`src/rtl/kb_pkg.sv`:
```
`default_nettype none
// ============================================================================
// Module      : kb_pkg
// Description : Shared scan-code constants and state encodings for the PS/2
//               keyboard path (frame receiver and scan-code decoder).
// Revision    : 1.0 - initial release
// ============================================================================
package kb_pkg;

    localparam logic [7:0] SC_BREAK  = 8'hF0;
    localparam logic [7:0] SC_EXT    = 8'hE0;
    localparam logic [7:0] SC_LARROW = 8'h6B;
    localparam logic [7:0] SC_RARROW = 8'h74;

    typedef enum logic [1:0] {
        FR_IDLE   = 2'd0,
        FR_DATA   = 2'd1,
        FR_PARITY = 2'd2,
        FR_STOP   = 2'd3
    } frame_state_t;

    typedef enum logic [1:0] {
        DEC_BASE  = 2'd0,
        DEC_PF0   = 2'd1,
        DEC_PE0   = 2'd2,
        DEC_PE0F0 = 2'd3
    } dec_state_t;

endpackage
`default_nettype wire

```
`src/rtl/ps2_rx_frame.sv`:
```
`default_nettype none
// ============================================================================
// Module      : ps2_rx_frame
// Description : Synchronises the raw PS/2 clock/data, samples data on each
//               falling PS/2 clock edge and deframes 11-bit frames. Emits a
//               byte_valid pulse for good frames and a frame_err pulse on
//               parity, stop-bit or watchdog failure.
// Revision    : 1.0 - initial release
// ============================================================================
module ps2_rx_frame
    import kb_pkg::*;
#(
    parameter int TIMEOUT_CYC = 50000
) (
    input  logic       clk,
    input  logic       rst,
    input  logic       i_ps_clk,
    input  logic       i_ps_data,
    output logic       o_byte_valid,
    output logic [7:0] o_byte,
    output logic       o_frame_err
);

    localparam int WD_W = $clog2(TIMEOUT_CYC + 1);
    localparam logic [WD_W-1:0] C_WD_MAX = WD_W'(TIMEOUT_CYC);

    logic            r_clk_s1, r_clk_s2, r_clk_hist;
    logic            r_dat_s1, r_dat_s2;
    logic            w_fall;
    logic            w_timeout;
    frame_state_t    r_state, w_state_nx;
    logic [2:0]      r_bit_cnt;
    logic [7:0]      r_shift;
    logic            r_par;
    logic [WD_W-1:0] r_wdog;

    // Two-stage synchronisers plus a history stage on the PS/2 clock; the
    // lines idle high, so reset them high to avoid a false edge.
    always_ff @(posedge clk) begin
        if (rst) begin
            r_clk_s1   <= 1'b1;
            r_clk_s2   <= 1'b1;
            r_clk_hist <= 1'b1;
            r_dat_s1   <= 1'b1;
            r_dat_s2   <= 1'b1;
        end else begin
            r_clk_s1   <= i_ps_clk;
            r_clk_s2   <= r_clk_s1;
            r_clk_hist <= r_clk_s2;
            r_dat_s1   <= i_ps_data;
            r_dat_s2   <= r_dat_s1;
        end
    end

    assign w_fall    = r_clk_hist & ~r_clk_s2;
    assign w_timeout = (r_state != FR_IDLE) && (r_wdog == C_WD_MAX);
    assign o_byte    = r_shift;

    // Frame state register.
    always_ff @(posedge clk) begin
        if (rst) r_state <= FR_IDLE;
        else     r_state <= w_state_nx;
    end

    // Frame sequencing and the good/bad verdict on the stop-bit edge.
    always_comb begin
        w_state_nx   = r_state;
        o_byte_valid = 1'b0;
        o_frame_err  = 1'b0;
        if (w_fall) begin
            case (r_state)
                FR_IDLE:   if (!r_dat_s2) w_state_nx = FR_DATA;
                FR_DATA:   if (r_bit_cnt == 3'd7) w_state_nx = FR_PARITY;
                FR_PARITY: w_state_nx = FR_STOP;
                FR_STOP: begin
                    w_state_nx = FR_IDLE;
                    // Odd parity: data plus parity bit must hold an odd number of ones.
                    if (r_dat_s2 && (^{r_shift, r_par})) o_byte_valid = 1'b1;
                    else                                 o_frame_err  = 1'b1;
                end
                default:   w_state_nx = FR_IDLE;
            endcase
        end else if (w_timeout) begin
            w_state_nx  = FR_IDLE;
            o_frame_err = 1'b1;
        end
    end

    // Deserialiser, parity capture and saturating inactivity watchdog.
    always_ff @(posedge clk) begin
        if (rst) begin
            r_bit_cnt <= 3'd0;
            r_shift   <= 8'd0;
            r_par     <= 1'b0;
            r_wdog    <= '0;
        end else begin
            if (r_state == FR_IDLE) r_bit_cnt <= 3'd0;
            if (w_fall) begin
                r_wdog <= '0;
                if (r_state == FR_DATA) begin
                    r_shift   <= {r_dat_s2, r_shift[7:1]};
                    r_bit_cnt <= r_bit_cnt + 3'd1;
                end
                if (r_state == FR_PARITY) r_par <= r_dat_s2;
            end else if (r_state == FR_IDLE) begin
                r_wdog <= '0;
            end else if (r_wdog != C_WD_MAX) begin
                r_wdog <= r_wdog + 1'b1;
            end
        end
    end

endmodule
`default_nettype wire

```
`src/rtl/ps2_key_tracker.sv`:
```
`default_nettype none
// ============================================================================
// Module      : ps2_key_tracker
// Description : PS/2 keyboard front end for the game. Sequences E0/F0
//               prefixes into complete scan codes, tracks held left/right/
//               fire keys and produces the movement vector and a one-shot
//               fire request.
// Revision    : 1.0 - initial release
// ============================================================================
module ps2_key_tracker
    import kb_pkg::*;
#(
    parameter int         TIMEOUT_CYC = 50000,
    parameter logic [7:0] KEY_LEFT    = 8'h1C,
    parameter logic [7:0] KEY_RIGHT   = 8'h23,
    parameter logic [7:0] KEY_FIRE    = 8'h29
) (
    input  logic       clk,
    input  logic       reset,
    input  logic       ps_clk,
    input  logic       ps_data,
    output logic [1:0] user_move,
    output logic       fire,
    output logic       key_valid,
    output logic [7:0] key_code,
    output logic       key_break,
    output logic       key_ext,
    output logic       frame_err
);

    logic       w_byte_valid;
    logic [7:0] w_byte;
    logic       w_rx_err;
    dec_state_t r_dec, w_dec_nx;
    logic       w_emit, w_junk, w_brk, w_ext;
    logic       w_is_left, w_is_right, w_is_fire;
    logic       w_left_nx, w_right_nx, w_fire_nx, w_fire_pulse;
    logic       r_left_held, r_right_held, r_fire_held;

    ps2_rx_frame #(
        .TIMEOUT_CYC (TIMEOUT_CYC)
    ) u_rx (
        .clk          (clk),
        .rst          (reset),
        .i_ps_clk     (ps_clk),
        .i_ps_data    (ps_data),
        .o_byte_valid (w_byte_valid),
        .o_byte       (w_byte),
        .o_frame_err  (w_rx_err)
    );

    // Prefix state register.
    always_ff @(posedge clk) begin
        if (reset) r_dec <= DEC_BASE;
        else       r_dec <= w_dec_nx;
    end

    // Prefix sequencing: prefixes only move state, any other byte completes a code.
    always_comb begin
        w_dec_nx = r_dec;
        w_emit   = 1'b0;
        w_junk   = 1'b0;
        w_brk    = 1'b0;
        w_ext    = 1'b0;
        if (w_byte_valid) begin
            case (r_dec)
                DEC_BASE: begin
                    if (w_byte == SC_BREAK)    w_dec_nx = DEC_PF0;
                    else if (w_byte == SC_EXT) w_dec_nx = DEC_PE0;
                    else                       w_emit   = 1'b1;
                end
                DEC_PE0: begin
                    w_ext = 1'b1;
                    if (w_byte == SC_BREAK) begin
                        w_dec_nx = DEC_PE0F0;
                    end else begin
                        w_dec_nx = DEC_BASE;
                        if (w_byte == SC_EXT) w_junk = 1'b1;
                        else                  w_emit = 1'b1;
                    end
                end
                DEC_PF0, DEC_PE0F0: begin
                    w_brk    = 1'b1;
                    w_ext    = (r_dec == DEC_PE0F0);
                    w_dec_nx = DEC_BASE;
                    if ((w_byte == SC_BREAK) || (w_byte == SC_EXT)) w_junk = 1'b1;
                    else                                            w_emit = 1'b1;
                end
                default: w_dec_nx = DEC_BASE;
            endcase
        end
    end

    // Map the completed code onto the tracked keys and derive next held state.
    always_comb begin
        w_is_left  = ((w_byte == KEY_LEFT)  && !w_ext) || ((w_byte == SC_LARROW) && w_ext);
        w_is_right = ((w_byte == KEY_RIGHT) && !w_ext) || ((w_byte == SC_RARROW) && w_ext);
        w_is_fire  =  (w_byte == KEY_FIRE)  && !w_ext;
        w_left_nx  = r_left_held;
        w_right_nx = r_right_held;
        w_fire_nx  = r_fire_held;
        if (w_emit && w_is_left)  w_left_nx  = ~w_brk;
        if (w_emit && w_is_right) w_right_nx = ~w_brk;
        if (w_emit && w_is_fire)  w_fire_nx  = ~w_brk;
        // Typematic repeats arrive while fire is already held and must not re-fire.
        w_fire_pulse = w_emit && w_is_fire && !w_brk && !r_fire_held;
    end

    // Registered outputs and held-key flags, all updated alongside key_valid.
    always_ff @(posedge clk) begin
        if (reset) begin
            key_valid    <= 1'b0;
            key_code     <= 8'd0;
            key_break    <= 1'b0;
            key_ext      <= 1'b0;
            fire         <= 1'b0;
            frame_err    <= 1'b0;
            user_move    <= 2'b00;
            r_left_held  <= 1'b0;
            r_right_held <= 1'b0;
            r_fire_held  <= 1'b0;
        end else begin
            key_valid    <= w_emit;
            fire         <= w_fire_pulse;
            frame_err    <= w_rx_err | w_junk;
            r_left_held  <= w_left_nx;
            r_right_held <= w_right_nx;
            r_fire_held  <= w_fire_nx;
            user_move    <= {w_left_nx & ~w_right_nx, w_right_nx & ~w_left_nx};
            if (w_emit) begin
                key_code  <= w_byte;
                key_break <= w_brk;
                key_ext   <= w_ext;
            end
        end
    end

endmodule
`default_nettype wire

```
`config.mk`:
```
export PLATFORM = ihp-sg13g2
export DESIGN_NAME = ps2_key_tracker
export DESIGN_NICKNAME = d
export VERILOG_FILES = /design/src/rtl/kb_pkg.sv /design/src/rtl/ps2_rx_frame.sv /design/src/rtl/ps2_key_tracker.sv
export SDC_FILE = /design/constraint.sdc
export NUM_CORES = 1
export LEC_CHECK = 0
export ABC_AREA = 1
export BUFFER_PORTS_ARGS = -buffer_cell sg13g2_buf_2
export CORE_MARGIN = 24
export CORE_UTILIZATION = 45
export DETAILED_ROUTE_END_ITERATION = 6
export PLACE_DENSITY = 0.71
export SYNTH_ARGS = -nofsm -noshare
export SYNTH_HDL_FRONTEND = slang
export SYNTH_HIERARCHICAL = 1
export SYNTH_SLANG_ARGS = --single-unit
```
`constraint.sdc`:
```
create_clock -name clk -period 3.6 [get_ports clk]
set_clock_uncertainty 0.1 [all_clocks]
set_input_delay 1.08 -clock clk [delete_from_list [all_inputs] [get_ports clk]]
set_output_delay 1.08 -clock clk [all_outputs]
set_load 0.05 [all_outputs]
```
==> results of run 1 <==
-- layer usage --
layer   track usage (%)  part of all wire (%)  up-vias
Metal4                0                   1.1        0
Metal2            10.73                    55      865
Metal3            6.709                    44       15
Metal1                -                     -     1178
Metal5                0                     0        -
-- cell usage in the layout (no fill, tap or decap), types with 9 or more instances in the layout --
master / n
nor2_1: 30
buf_4: 9
tiehi: 55
nand3_1: 18
nor3_1: 19
nand2_1: 35
dfrbpq_1: 55
buf_2: 18
o21ai_1: 26
nand2b_1: 9
inv_1: 46
a21oi_1: 27
-- cell usage after synthesis --
| library cell | instances | area [um^2] |
|---|---|---|
| dfrbpq_1 | 55 | 2694 |
| inv_1 | 45 | 244.9 |
| nand2_1 | 35 | 254.0 |
| nor2_1 | 30 | 217.7 |
| a21oi_1 | 27 | 244.9 |
| o21ai_1 | 26 | 235.9 |
| nor3_1 | 19 | 172.4 |
| nand3_1 | 18 | 163.3 |
| nand2b_1 | 9 | 81.65 |
| nand2_2 | 8 | 87.09 |
| nor2b_1 | 6 | 54.43 |
| nor3_2 | 6 | 97.98 |
| nor2_2 | 5 | 54.43 |
| buf_1 | 4 | 29.03 |
| xnor2_1 | 4 | 58.06 |
| nor4_1 | 3 | 32.66 |
| xor2_1 | 3 | 43.55 |
| buf_8 | 2 | 47.17 |
| inv_2 | 2 | 14.52 |
| inv_4 | 2 | 21.77 |
| nand2b_2 | 2 | 29.03 |
| nand4_1 | 2 | 21.77 |
| tiehi | 2 | 14.52 |
| a21oi_2 | 1 | 14.52 |
| and2_1 | 1 | 9.072 |
-- how the worst max path moves through the flow --
| stage | startpoint | end | slack, ns | cells after the start |
|---|---|---|---|---|
| 2_1_floorplan | reset | u_rx/r_wdog[11]$_SDFFE_PP0P_ | 1.76 | 4 |
| 4_1_cts | u_rx/o_byte[4]$_SDFFE_PP0P_ | fire$_SDFF_PP0_ | 1.61 | 11 |
| 6_report | u_rx/o_byte[4]$_SDFFE_PP0P_ | fire$_SDFF_PP0_ | 1.64 | 11 |
| 3_5_place_dp | reset | u_rx/r_wdog[6]$_SDFFE_PP0P_ | 1.49 | 5 |
| 3_3_place_gp | reset | u_rx/r_wdog[6]$_SDFFE_PP0P_ | 1.52 | 5 |
| 5_1_grt | u_rx/o_byte[4]$_SDFFE_PP0P_ | fire$_SDFF_PP0_ | 1.46 | 11 |
-- power by group through the flow --
stage | Combinational (mW) | Sequential, mW | Clock, mW
finish | 0.0185 | 0.822 | 0.213
global route | 0.0214 | 0.820 | 0.244
CTS | 0.0177 | 0.821 | 0.223
detailed placement | 0.0176 | 0.833 | 0
global placement | 0.0173 | 0.833 | 0
floorplan | 0.0132 | 0.833 | 0
-- cell families (layout without fill, tap and decap cells) --
group / Yosys count / in the layout / share of synthesized area [%]
other: 2 / 55 / 0.2939
AND/OR/NAND/NOR: 144 / 144 / 25.83
AO/OA/AOI/OAI: 54 / 54 / 10.03
flip-flops: 55 / 55 / 54.56
XOR/XNOR: 7 / 7 / 2.057
buffers and inverters: 55 / 85 / 7.237
-- area by class of cell --
class                   instances  area share [%]
clock buffers                   9           2.331
repair buffers                 26           3.950
flip-flops and latches         55           48.07
inverters                      49           5.018
clock inverters                 1         0.09712
tie cells                      55           7.122
multi-input cells             205           33.41
-- per-stage QoR --
| step | hold WS [ns] | cells | instance area (um^2) | setup slack, ns | utilization [%] |
|---|---|---|---|---|---|
| finish | 0.1689 | 400 | 5605 | 1.637 | 52.48 |
| global placement | 0.1543 | 390 | 5469 | 1.523 | 51.21 |
| detailed placement | 0.1582 | 390 | 5469 | 1.492 | 51.21 |
| global route | 0.1787 | 400 | 5605 | 1.463 | 52.48 |
| floorplan | 0.1439 | 370 | 5323 | 1.765 | - |
| CTS | 0.1721 | 400 | 5605 | 1.611 | 52.48 |
-- registers in the layout, summed over array words and instances, names as in the netlist, 2 cells and up --
signal and cells:
r_dec 2, u_rx/r_wdog 16, key_code 8, user_move 2
u_rx/o_byte 8, u_rx/r_state 2, u_rx/r_bit_cnt 3
-- worst reg2reg max path, stage by stage (launching register included) --
cell	delay [ns]
dfrbpq_1	0.31
xnor2_1	0.15
xnor2_1	0.11
xnor2_1	0.12
nor2_1	0.05
nand2b_1	0.10
nor4_1	0.30
nand2_2	0.19
inv_2	0.07
nand3_1	0.11
nand2b_2	0.16
nor3_2	0.07
==> flow_summary.json, run 1 <==
{
  "avgViaCountPerCell": 5.145,
  "tritoncts": "done",
  "required_ns": 3.61,
  "pwr-share-seq_pct": 78.0,
  "antenna_cells": 0,
  "reg2reg_to": "fire$_SDFF_PP0_",
  "rr_worst_depth": 11,
  "finalMaxSlewViolations": 0,
  "cp-end-kind": "flop",
  "crit_top_cell": "xnor2_1",
  "num_io_pins": 19,
  "r2r_slack_ns": 1.64,
  "fill_cells": 647,
  "num_rows": 27,
  "tapcell.inserted": 0,
  "worstSkewPairLatency_ns": 0.23,
  "reg2reg_from": "u_rx/o_byte[4]$_SDFFE_PP0P_",
  "grt_overflow": 0,
  "period_minus_slack_ns": 1.963,
  "yosys_warnings": 4,
  "vias": 2058,
  "clockBufferDepth": 2,
  "wl_metal2_mm": 3.798,
  "post_cts_resized": 0,
  "syn2layout_area_growth_pct": 13.48,
  "p_int_mw": 0.9177,
  "routed_wl_mm": 6.961,
  "metal3_length_mm": 3.086,
  "fin_total_pwr_mw": 1.053,
  "antenna_found_initial": 0,
  "min_path_cells": 1,
  "swShare_pct": 12.84,
  "start_kind": "flop",
  "dpl.hpwl_mm": 5.446,
  "ant_nets": 0,
  "seqCellArea_um2": 2694,
  "worst-path-buf-inv": 1,
  "critPathTopFamily": "simple AND/OR/NAND/NOR gates",
  "comb_power_share_pct": 1.8,
  "grtUsageTotal_pct": 4.247,
  "clock-sinks": 55,
  "worstSetupPathType": "reg2reg",
  "cpPeakStageDelay_ns": 0.31,
  "coreArea_um2": 10680,
  "die-area_um2": 23340,
  "cts_setup_buffers": 0,
  "ctsHoldBuffers": 0,
  "clkTransAtPathRegs_ns": 0.05,
  "power.density_nw_per_um2": 187.9,
  "fmax_mhz": 509.4,
  "status": "completed",
  "drv_fanout": 0,
  "die_w_um": 152.8,
  "avgRoutedWirePerCell_um": 17.40,
  "tightest_slew_ns": 0.3714,
  "cts_inserted_buffers": 9,
  "wl_metal4_um": 76,
  "clkPwrFrac_pct": 20.2,
  "slew_headroom_pct": 85.19,
  "hold_viol": 0,
  "drtIter0Drc": 108,
  "ys_ff_latch": 55,
  "gp_congestion": 0.4882,
  "drv_cap": 0,
  "syn_area_per_cell_um2": 15.58,
  "worstPathCellList": "xnor2_1 > xnor2_1 > xnor2_1 > nor2_1 > nand2b_1 > nor4_1 > nand2_2 > inv_2 > nand3_1 > nand2b_2 > nor3_2",
  "crit_fanout": 8,
  "min_from": "u_rx/r_clk_s1$_SDFF_PP1_",
  "drive_above_1_share_pct": 13.25,
  "synth_area_um2": 4939,
  "grt_pass1_wl_mm": 11.61,
  "syn_inst": 317,
  "drtPass1Iterations": 4,
  "final-setup-viol-count": 0,
  "max-vdd-ir-drop_mv": 1.604,
  "multi_input_area_um2": 1872,
  "power.leakage_nw": 328.3,
  "ys_seq_area_share_pct": 54.56,
  "grt_max_degree": 9,
  "nets": 405,
  "grt_pass1_vias": 2077,
  "arrival_ns": 1.97,
  "critical_path.slowest_cell": "dfrbpq_1",
  "drc_errors": 0,
  "io_buffers": 18,
  "initial_core_util_pct": 46.25,
  "period_share_pct": 54.54,
  "root_buffer": "buf_4",
  "htreeDepth": 3,
  "p_switching_mw": 0.1352,
  "hold-path-endpoint": "u_rx/r_clk_s2$_SDFF_PP1_",
  "hold_path_class": "reg2reg",
  "die_h_um": 152.8,
  "setup-tns-final_ns": 0,
  "rsz0062_at_grt": "no",
  "yosysUniqueCellTypes": 25
}
No activity file was read; power rests on OpenSTA's default activity.
==> inputs of run 2 (changes only) <==
--- a/config.mk
+++ b/config.mk
@@ -10,7 +10,7 @@
 export CORE_MARGIN = 24
 export CORE_UTILIZATION = 45
 export DETAILED_ROUTE_END_ITERATION = 6
-export PLACE_DENSITY = 0.71
+export PLACE_DENSITY = 0.74
 export SYNTH_ARGS = -nofsm -noshare
 export SYNTH_HDL_FRONTEND = slang
 export SYNTH_HIERARCHICAL = 1
==> constraint.sdc (replaced) <==
create_clock -name clk -period 1.8 [get_ports clk]
set_clock_uncertainty 0.1 [all_clocks]
set_input_delay 0.54 -clock clk [delete_from_list [all_inputs] [get_ports clk]]
set_output_delay 0.54 -clock clk [all_outputs]
set_load 0.05 [all_outputs]
==> run 2 against run 1 <==
Effect of this change: largest cell class unchanged; sequential cell count unchanged; worst hold slack gained 0.0016 ns; total power grew 100%; highest routed layer unchanged; design area is 1.3% higher; first-iteration DRC count decreased by 11%; critical path depth rose by 1.
==> flow_summary.json, run 2 (synthesized netlist as in run 1, its figures left out) <==
{
  "status": "completed",
  "place_inst": 397,
  "comb_power_share_pct": 1.8,
  "initial_core_util_pct": 46.25,
  "hold_viol": 0,
  "grtUsageTotal_pct": 4.403,
  "finalMaxSlewViolations": 0,
  "routed_wl_mm": 7.046,
  "worstSkewPairLatency_ns": 0.23,
  "rsz0062_at_grt": "yes",
  "clockBufferDepth": 2,
  "tritoncts": "done",
  "ant_nets": 0,
  "crit_fanout": 4,
  "largest_reg_flops": 16,
  "antenna_cells": 0,
  "root_buffer": "buf_4",
  "num_rows": 27,
  "avgViaCountPerCell": 5.206,
  "cpPeakStageDelay_ns": 0.19,
  "io_buffers": 18,
  "power.density_nw_per_um2": 372.3,
  "hold_ws_ns": 0.1705,
  "drv_cap": 0,
  "drv_fanout": 0,
  "swShare_pct": 13.13,
  "drc_errors": 0,
  "fin_total_pwr_mw": 2.113,
  "tightest_slew_ns": 0.2662,
  "critPathTopFamily": "simple AND/OR/NAND/NOR gates",
  "dpl.hpwl_mm": 5.516,
  "worst-path-buf-inv": 2,
  "avgRoutedWirePerCell_um": 17.27,
  "clock-sinks": 55,
  "cp-end-kind": "flop",
  "fin_util_pct": 53.14,
  "grt_pass1_vias": 2191,
  "instances_no_fill": 408,
  "period_minus_slack_ns": 1.651,
  "start_kind": "flop",
  "htreeDepth": 3,
  "worstPathCellList": "xnor2_1 > xnor2_1 > xnor2_1 > a21oi_1 > nand2b_1 > nor4_1 > buf_2 > nand2_2 > inv_2 > nand3_1 > nand2b_2 > nor3_2",
  "period_share_pct": 91.71,
  "slew_headroom_pct": 89.39,
  "grt_overflow": 0,
  "hold_path_class": "reg2reg",
  "max-vdd-ir-drop_mv": 4.291,
  "gp_congestion": 0.4906,
  "arrival_ns": 1.66,
  "tapcell.inserted": 0,
  "crit_top_cell": "xnor2_1",
  "pwr-share-seq_pct": 77.7,
  "top_register": "u_rx/r_wdog",
  "coreArea_um2": 10680,
  "antenna_found_initial": 0,
  "final-setup-viol-count": 0,
  "required_ns": 1.81,
  "drive_above_1_share_pct": 13.97,
  "worstSetupPathType": "reg2reg",
  "grt_pass1_wl_mm": 12.02,
  "grt_max_degree": 9,
  "power.leakage_nw": 328.8,
  "syn2layout_area_growth_pct": 14.92,
  "die_h_um": 152.8,
  "cts_inserted_buffers": 9,
  "nets": 413,
  "drtPass1Iterations": 4,
  "critical_path.slowest_cell": "dfrbpq_1",
  "p_switching_mw": 0.2774,
  "fmax_mhz": 605.8,
  "fill_cells": 629,
  "p_int_mw": 1.835,
  "final_cell_mix": "55 x tiehi, 54 x dfrbpq_1, 46 x inv_1, 35 x nand2_1, 30 x nor2_1",
  "die_w_um": 152.8,
  "clkTransAtPathRegs_ns": 0.05,
  "drtIter0Drc": 96,
  "die-area_um2": 23340,
  "clkPwrFrac_pct": 20.5,
  "vias": 2124,
  "final_common_cell": "tiehi",
  "num_io_pins": 19
}
run 2: cell types whose count changed in the layout (fill, tap and decap cells not counted):
cell      previous run  this run
dfrbpq_2             0         1
buf_2               18        20
buf_1                8        13
buf_4                9        10
dfrbpq_1            55        54
run 2: cell type report:
class | instances | area (um^2) | share of cell area [%]
inverter | 49 | 281.2 | 4.955
sequential | 55 | 2696 | 47.51
multi-input combinational | 205 | 1872 | 32.99
tie | 55 | 399.2 | 7.033
clock buffer | 9 | 130.6 | 2.302
timing repair buffer | 34 | 290.3 | 5.115
clock inverter | 1 | 5.443 | 0.09591
run 2: layer usage:
metal   GRT usage, %  routed length, um
Metal2         10.69               3670
Metal3         7.289               3208
Metal4             0                168
Metal5             0                  0
run 2: worst paths after layout:
path                                     from               to  slack (ns)  cells after the start
setup / recovery  u_rx/o_byte[4]$_SDFFE_PP0P_  fire$_SDFF_PP0_        0.15                     12
hold / removal       r_fire_held$_SDFFE_PP0P_  fire$_SDFF_PP0_        0.17                      1
setup reg to reg  u_rx/o_byte[4]$_SDFFE_PP0P_  fire$_SDFF_PP0_        0.15                     12
hold reg to reg      r_fire_held$_SDFFE_PP0P_  fire$_SDFF_PP0_        0.17                      1
run 2: power groups by stage:
| stage | Clock (mW) | Combinational (mW) | Sequential, mW |
|---|---|---|---|
| floorplan | 0 | 0.0263 | 1.67 |
| global placement | 0 | 0.0356 | 1.67 |
| detailed placement | 0 | 0.0361 | 1.67 |
| CTS | 0.459 | 0.0362 | 1.64 |
| global route | 0.508 | 0.0443 | 1.64 |
| finish | 0.433 | 0.0378 | 1.64 |
run 2: worst reg2reg max path: cells and delay by family, from the launching register on:
family          cells  stage delay, ns
xor+xnor            3            0.35
buf+inv             2            0.19
flops               1            0.19
compound gates      1            0.08
simple gates        6            0.61
run 2: repair_timing:
item,CTS,global route
setup buffers,0,1
gates resized for setup,0,5
hold buffers,0,0
setup endpoints to repair,0,11
run 2: stage by stage:
stage / setup TNS, ns / setup WS (ns) / instance area (um^2)
after global placement: 0 / 0.1718 / 5519
final: 0 / 0.1493 / 5675
after global routing: -0.01123 / -0.008876 / 5675
after CTS: 0 / 0.08576 / 5655
after detailed placement: 0 / 0.1198 / 5519
after floorplan: 0 / 0.08702 / 5323
